`src/rtl/ring_pe_driver.sv`:
```
// ring_pe_driver
// Per-node traffic engine that drives one NIC's processor-side port in the
// 4-node ring. It polls output status, writes routed packets into the NIC
// output buffer, and polls input status to drain and check the input buffer.
//
// Ports:
//   clk        rising-edge clock
//   reset      asynchronous active-low reset
//   start      one-cycle pulse; honoured only in IDLE or DONE
//   polarity   NIC polarity, copied into packet vc bit [0]
//   addr       NIC register select (00 in buf, 01 in status, 10 out buf, 11 out status)
//   d_in       write data to the NIC
//   d_out      read data from the NIC (status in bit [63])
//   nicEn      NIC access enable, one cycle per access
//   nicWrEn    NIC write enable, meaningful only with nicEn
//   sent_count packets written this run
//   recv_count packets read this run
//   err        sticky payload-destination mismatch flag
//   timeout    sticky flag, set when the run is aborted by the cycle limit
//   done       high while in DONE
module ring_pe_driver #(
  parameter int NODE_ID   = 0,
  parameter int NUM_PKTS  = 6,
  parameter int EXPECT_RX = 6,
  parameter int TIMEOUT   = 1000
) (
  input  logic        clk,
  input  logic        reset,
  input  logic        start,
  input  logic        polarity,
  output logic [0:1]  addr,
  output logic [0:63] d_in,
  input  logic [0:63] d_out,
  output logic        nicEn,
  output logic        nicWrEn,
  output logic [15:0] sent_count,
  output logic [15:0] recv_count,
  output logic        err,
  output logic        timeout,
  output logic        done
);

  typedef enum logic [3:0] {
    IDLE, TX_POLL, TX_CHECK, TX_WRITE, RX_POLL, RX_CHECK, RX_READ, RX_DATA, DONE
  } state_t;

  localparam logic [15:0] C_NUM     = 16'(NUM_PKTS);
  localparam logic [15:0] C_EXP     = 16'(EXPECT_RX);
  localparam logic [31:0] C_TO_LAST = 32'(TIMEOUT - 1);
  localparam logic [1:0]  C_NODE    = 2'(NODE_ID);
  localparam logic [15:0] C_NODE16  = 16'(NODE_ID);

  state_t       r_state;
  logic [31:0]  r_cyc;
  logic [1:0]   r_dst_idx;
  logic [0:1]   r_addr;
  logic [0:63]  r_d_in;
  logic         r_nic_en;
  logic         r_nic_wr_en;
  logic [15:0]  r_sent;
  logic [15:0]  r_recv;
  logic         r_err;
  logic         r_timeout;
  logic         r_done;

  state_t       w_state_nxt;
  logic [31:0]  w_cyc_nxt;
  logic [1:0]   w_dst_idx_nxt;
  logic [15:0]  w_sent_nxt;
  logic [15:0]  w_recv_nxt;
  logic         w_err_nxt;
  logic         w_to_nxt;
  logic [0:1]   w_addr_nxt;
  logic [0:63]  w_d_in_nxt;
  logic         w_en_nxt;
  logic         w_wr_nxt;
  logic [1:0]   w_dist;
  logic [1:0]   w_dst;
  logic         w_dir;
  logic [7:0]   w_hop;
  logic [0:63]  w_pkt;
  logic         w_unused_payload;

  // Only the destination field and the status bit of read data matter here.
  assign w_unused_payload = ^d_out[0:47];

  // Ring distance 1..3 to the current destination; distance 2 ties go clockwise.
  assign w_dist = r_dst_idx + 2'd1;
  assign w_dst  = C_NODE + w_dist;
  assign w_dir  = (w_dist == 2'd3);
  assign w_hop  = (w_dist == 2'd2) ? 8'd2 : 8'd1;
  assign w_pkt  = {polarity, w_dir, 6'b000000, w_hop, C_NODE16, r_sent, 14'd0, w_dst};

  // Decide where to go after a TX/RX phase, using counts as they will be after this cycle.
  function automatic state_t f_sched(input logic [15:0] sent, input logic [15:0] recv);
    state_t v_next;
    if (sent == C_NUM && recv == C_EXP) begin
      v_next = DONE;
    end else if (sent < C_NUM) begin
      v_next = TX_POLL;
    end else begin
      v_next = RX_POLL;
    end
    return v_next;
  endfunction

  // Next-state, counter and sticky-flag logic; the cycle limit overrides any transition.
  always_comb begin
    w_state_nxt   = r_state;
    w_cyc_nxt     = r_cyc;
    w_dst_idx_nxt = r_dst_idx;
    w_sent_nxt    = r_sent;
    w_recv_nxt    = r_recv;
    w_err_nxt     = r_err;
    w_to_nxt      = r_timeout;
    if (r_state == IDLE || r_state == DONE) begin
      if (start) begin
        w_state_nxt   = TX_POLL;
        w_cyc_nxt     = 32'd0;
        w_dst_idx_nxt = 2'd0;
        w_sent_nxt    = 16'd0;
        w_recv_nxt    = 16'd0;
        w_err_nxt     = 1'b0;
        w_to_nxt      = 1'b0;
      end else begin
        w_state_nxt = r_state;
      end
    end else if (r_cyc >= C_TO_LAST) begin
      w_to_nxt    = 1'b1;
      w_state_nxt = DONE;
    end else begin
      w_cyc_nxt = r_cyc + 32'd1;
      case (r_state)
        TX_POLL:  w_state_nxt = TX_CHECK;
        TX_CHECK: begin
          if (!d_out[63]) begin
            w_state_nxt = TX_WRITE;
          end else if (r_recv == C_EXP) begin
            w_state_nxt = f_sched(r_sent, r_recv);
          end else begin
            w_state_nxt = RX_POLL;
          end
        end
        TX_WRITE: begin
          w_sent_nxt    = r_sent + 16'd1;
          w_dst_idx_nxt = (r_dst_idx == 2'd2) ? 2'd0 : r_dst_idx + 2'd1;
          if (r_recv == C_EXP) begin
            w_state_nxt = f_sched(r_sent + 16'd1, r_recv);
          end else begin
            w_state_nxt = RX_POLL;
          end
        end
        RX_POLL:  w_state_nxt = RX_CHECK;
        RX_CHECK: begin
          if (d_out[63]) begin
            w_state_nxt = RX_READ;
          end else begin
            w_state_nxt = f_sched(r_sent, r_recv);
          end
        end
        RX_READ:  w_state_nxt = RX_DATA;
        RX_DATA: begin
          w_recv_nxt = r_recv + 16'd1;
          if (d_out[48:63] != C_NODE16) begin
            w_err_nxt = 1'b1;
          end else begin
            w_err_nxt = r_err;
          end
          w_state_nxt = f_sched(r_sent, r_recv + 16'd1);
        end
        default:  w_state_nxt = IDLE;
      endcase
    end
  end

  // NIC drive values for the state being entered, so the port is fully registered.
  always_comb begin
    w_addr_nxt = 2'b00;
    w_d_in_nxt = 64'd0;
    w_en_nxt   = 1'b0;
    w_wr_nxt   = 1'b0;
    case (w_state_nxt)
      TX_POLL: begin
        w_addr_nxt = 2'b11;
        w_en_nxt   = 1'b1;
      end
      TX_WRITE: begin
        w_addr_nxt = 2'b10;
        w_d_in_nxt = w_pkt;
        w_en_nxt   = 1'b1;
        w_wr_nxt   = 1'b1;
      end
      RX_POLL: begin
        w_addr_nxt = 2'b01;
        w_en_nxt   = 1'b1;
      end
      RX_READ: begin
        w_addr_nxt = 2'b00;
        w_en_nxt   = 1'b1;
      end
      default: begin
        w_addr_nxt = 2'b00;
        w_en_nxt   = 1'b0;
      end
    endcase
  end

  // State and output registers.
  always_ff @(posedge clk or negedge reset) begin
    if (!reset) begin
      r_state     <= IDLE;
      r_cyc       <= 32'd0;
      r_dst_idx   <= 2'd0;
      r_addr      <= 2'b00;
      r_d_in      <= 64'd0;
      r_nic_en    <= 1'b0;
      r_nic_wr_en <= 1'b0;
      r_sent      <= 16'd0;
      r_recv      <= 16'd0;
      r_err       <= 1'b0;
      r_timeout   <= 1'b0;
      r_done      <= 1'b0;
    end else begin
      r_state     <= w_state_nxt;
      r_cyc       <= w_cyc_nxt;
      r_dst_idx   <= w_dst_idx_nxt;
      r_addr      <= w_addr_nxt;
      r_d_in      <= w_d_in_nxt;
      r_nic_en    <= w_en_nxt;
      r_nic_wr_en <= w_wr_nxt;
      r_sent      <= w_sent_nxt;
      r_recv      <= w_recv_nxt;
      r_err       <= w_err_nxt;
      r_timeout   <= w_to_nxt;
      r_done      <= (w_state_nxt == DONE);
    end
  end

  assign addr       = r_addr;
  assign d_in       = r_d_in;
  assign nicEn      = r_nic_en;
  assign nicWrEn    = r_nic_wr_en;
  assign sent_count = r_sent;
  assign recv_count = r_recv;
  assign err        = r_err;
  assign timeout    = r_timeout;
  assign done       = r_done;

endmodule

```
`config.mk`:
```
export PLATFORM = asap7
export DESIGN_NAME = ring_pe_driver
export DESIGN_NICKNAME = d
export VERILOG_FILES = /design/src/rtl/ring_pe_driver.sv
export SDC_FILE = /design/constraint.sdc
export NUM_CORES = 1
export LEC_CHECK = 0
export ABC_AREA = 1
export BUFFER_PORTS_ARGS = -buffer_cell BUFx3_ASAP7_75t_R
export CORE_MARGIN = 0.5
export CORE_UTILIZATION = 45
export CORNER = BC
export DETAILED_ROUTE_END_ITERATION = 10
export GPL_TIMING_DRIVEN = 0
export PLACE_DENSITY = 0.68
export SYNTH_ARGS = -nofsm -noshare
export SYNTH_HDL_FRONTEND = slang
export SYNTH_SLANG_ARGS = --single-unit
export TNS_END_PERCENT = 30
```
`constraint.sdc`:
```
# times in ps, capacitances in fF
create_clock -name clk -period 350 [get_ports clk]
set_input_delay 70 -clock clk [delete_from_list [all_inputs] [get_ports clk]]
set_output_delay 70 -clock clk [all_outputs]
set_load 1 [all_outputs]
```
==> impl_metrics.ini <==
[clock_tree]
clk_path_buf_depth = 2
clk_pin_slew_ps = 24
htreeDepth = 3
cts_hold_buf = 0
cts_setup_buffers = 0
cts_buffers = 9
clock_latency_ps = 51
cts_num_sinks = 98
tritoncts = built
cts.repair.resized = 0
clock-root-buffer = BUFx4

[sta]
fmax_mhz = 3139
setup-tns-final_ps = 0
tightest_slew_ps = 148.2
slew_viol_final = 0
finalSetupViolCount = 0
fin_crit_ps = 318.5
post-route-period-util_pct = 91.01
hold_viol = 0
clock_skew_ps = 4.313
rsz0062_at_grt = no
maxSlewHeadroom_pct = 53.68

[critical_path]
critPathMaxFanout = 10
crit_path_start_kind = register
crit_type = reg2reg
cp.required_ps = 386
endpoint_kind = register
worstPathArrival_ps = 354

[logic_synthesis]
postSynthCellCount = 690
synth-seq-area-share_pct = 39.25
yosysWarnings = 1
yosys_register_bits = 98
syn-cell-area_sq_um = 94.64
netlist-cell-type-count = 39
synthArstFlopShare_pct = 100.0
avgSynthCellArea_sq_um = 0.1372
ys.flop_type = DFFASRHQNx1

[global_routing]
grt_first_pass_wirelength_mm = 2.704
grt_overflow = 0
grt_max_degree = 54
gr-usage-all-layers_pct = 8.567
grt_pass1_vias = 5716

[detailed_routing]
vias = 6236
dr_wl_m3_um = 817
routed.top_layer = M5
firstDrtPassIters = 2
finalWirelength_mm = 1.654
first_iter_violations = 72
wl_per_cell_um = 1.604
wl_m2_um = 660
viasPerCell = 6.048
route.m4.wl_um = 131
antenna_left = 0
drc = 0

[pwr]
p_leak_nw = 59.94
power.density_nw_per_um2 = 9676
vdd_drop_max_uv = 5922

[finish]
drive_above_1_share_pct = 29.30
nets = 988
final_cells = 1031
syn_to_final_growth_pct = 19.55
n_antenna_cell = 0

[placed_design]
gp_congestion = 0.5700
dp_hpwl_mm = 1.308
io_buffers = 80
place_inst = 1015

[floorplan]
io_pins = 171
die_h_um = 15.50
core_sq_um = 206.3
rows = 53
die_area_sq_um = 240.3
initial_core_util_pct = 45.87
die_w_um = 15.50

[run]
maxCapViolCount = 0

[worst_hold_path]
hold_path_class = in2async

[outcome]
status = complete, no violations
layout make-up:
class / count / area, sq um
well taps: 106 / 3.091
fillers: 1140 / 93.18
inverters: 121 / 5.336
plain buffers: 72 / 6.853
multi-input cells: 397 / 45.21
flip-flops and latches: 98 / 37.15
repair buffers: 81 / 7.319
clock buffers: 11 / 1.327
tie cells: 140 / 6.124
clock inverters: 5 / 0.7290
sequential cells by signal, indices dropped and copies added (netlist names), 2 cells and up:
signal	flops
r_cyc	32
recv_count	16
d_in	22
addr	2
r_state	3
sent_count	16
r_dst_idx	2
path summary, 6_finish.rpt:
path,from,end,slack (ps),cells after the start
setup / recovery,sent_count[0],d_in[41],31,14
hold / removal,reset,d_in[43],21,1
setup reg to reg,sent_count[0],d_in[41],31,14
hold reg to reg,r_cyc[29],r_cyc[29],40,1
max in group asynchronous,reset,recv_count[10],242,2
min in group clk,polarity,d_in[0],31,3
where the power goes:
group / leakage, nW / switching [W] / total (W) / internal (W)
clock: 1.47 / 0.000157 / 0.000264 / 0.000106
combinational: 48.6 / 0.000349 / 0.000526 / 0.000177
sequential: 9.85 / 0.0000220 / 0.000305 / 0.000283
worst max-delay path, stage by stage (launching register included):
cell	delay, ps
DFFASRHQNx1	50
BUFx12f	18
NOR2x2	14
NAND2x2	23
NOR2x2	19
XOR2x2	31
NOR2x2	10
NAND2x2	12
NOR2x1	18
NAND2x1	14
OAI21x1	10
AOI21x1	20
NAND2x2	18
BUFx12f	21
NOR3x2	11
per-stage QoR:
stage	area, sq um	utilization [%]	setup WS, ps	total power, W	hold slack, ps
6_report	113.1	54.84	31.45	0.001095	20.73
5_1_grt	113.1	54.84	18.86	0.001138	28.15
3_5_place_dp	111.1	53.84	36.98	0.0008436	40.03
3_3_place_gp	110.8	53.69	37.61	0.0008410	40.26
4_1_cts	113.1	54.84	32.90	0.001103	29.54
2_1_floorplan	100.7	-	62.47	0.0007571	38.15
logic make-up after synthesis:
family	share of synthesized area [%]
other	0.09244
AO/OA/AOI/OAI	11.96
XOR/XNOR	2.403
buffers and inverters	12.88
AND/OR/NAND/NOR	33.42
flip-flops	39.25
placed cells by master, fill, tap and decap left out, types with 12 or more instances in the layout:
cell,n
AOI21x1,17
TIELOx1,42
AND2x2,36
BUFx3,84
NOR3x2,19
NAND2x1,52
INVx1,119
TIEHIx1,98
AND3x1,27
DFFASRHQNx1,98
NOR2x1,83
NOR2x2,12
AND4x1,20
BUFx2,54
XOR2x2,12
AO32x1,12
OAI21x1,17
AO21x1,24
synth_stat cells (7+ instances only):
cell | number | area share (%)
AND2x2 | 36 | 3.3
AND3x1 | 27 | 2.5
AND4x1 | 20 | 2.2
AO21x1 | 24 | 2.2
AO32x1 | 12 | 1.5
AOI21x1 | 17 | 2.1
BUFx2 | 54 | 4.2
BUFx6f | 7 | 1.1
DFFASRHQNx1 | 98 | 39
INVx1 | 119 | 5.5
NAND2x1 | 52 | 4.8
NAND2x2 | 10 | 1.5
NAND3x1 | 7 | 1.2
NOR2x1 | 83 | 7.7
NOR2x2 | 12 | 1.8
NOR3x2 | 19 | 5.9
OA21x2 | 8 | 0.86
OAI21x1 | 17 | 2.1
OAI22x1 | 10 | 1.5
XOR2x2 | 12 | 2.0
routing by layer:
metal	up-vias	GRT usage, %
M7	-	0
M1	2446	-
M5	0	2.343
M2	3413	20.20
M6	0	0
M3	314	16.96
M4	63	2.487
(Power assumes the default switching activity.)
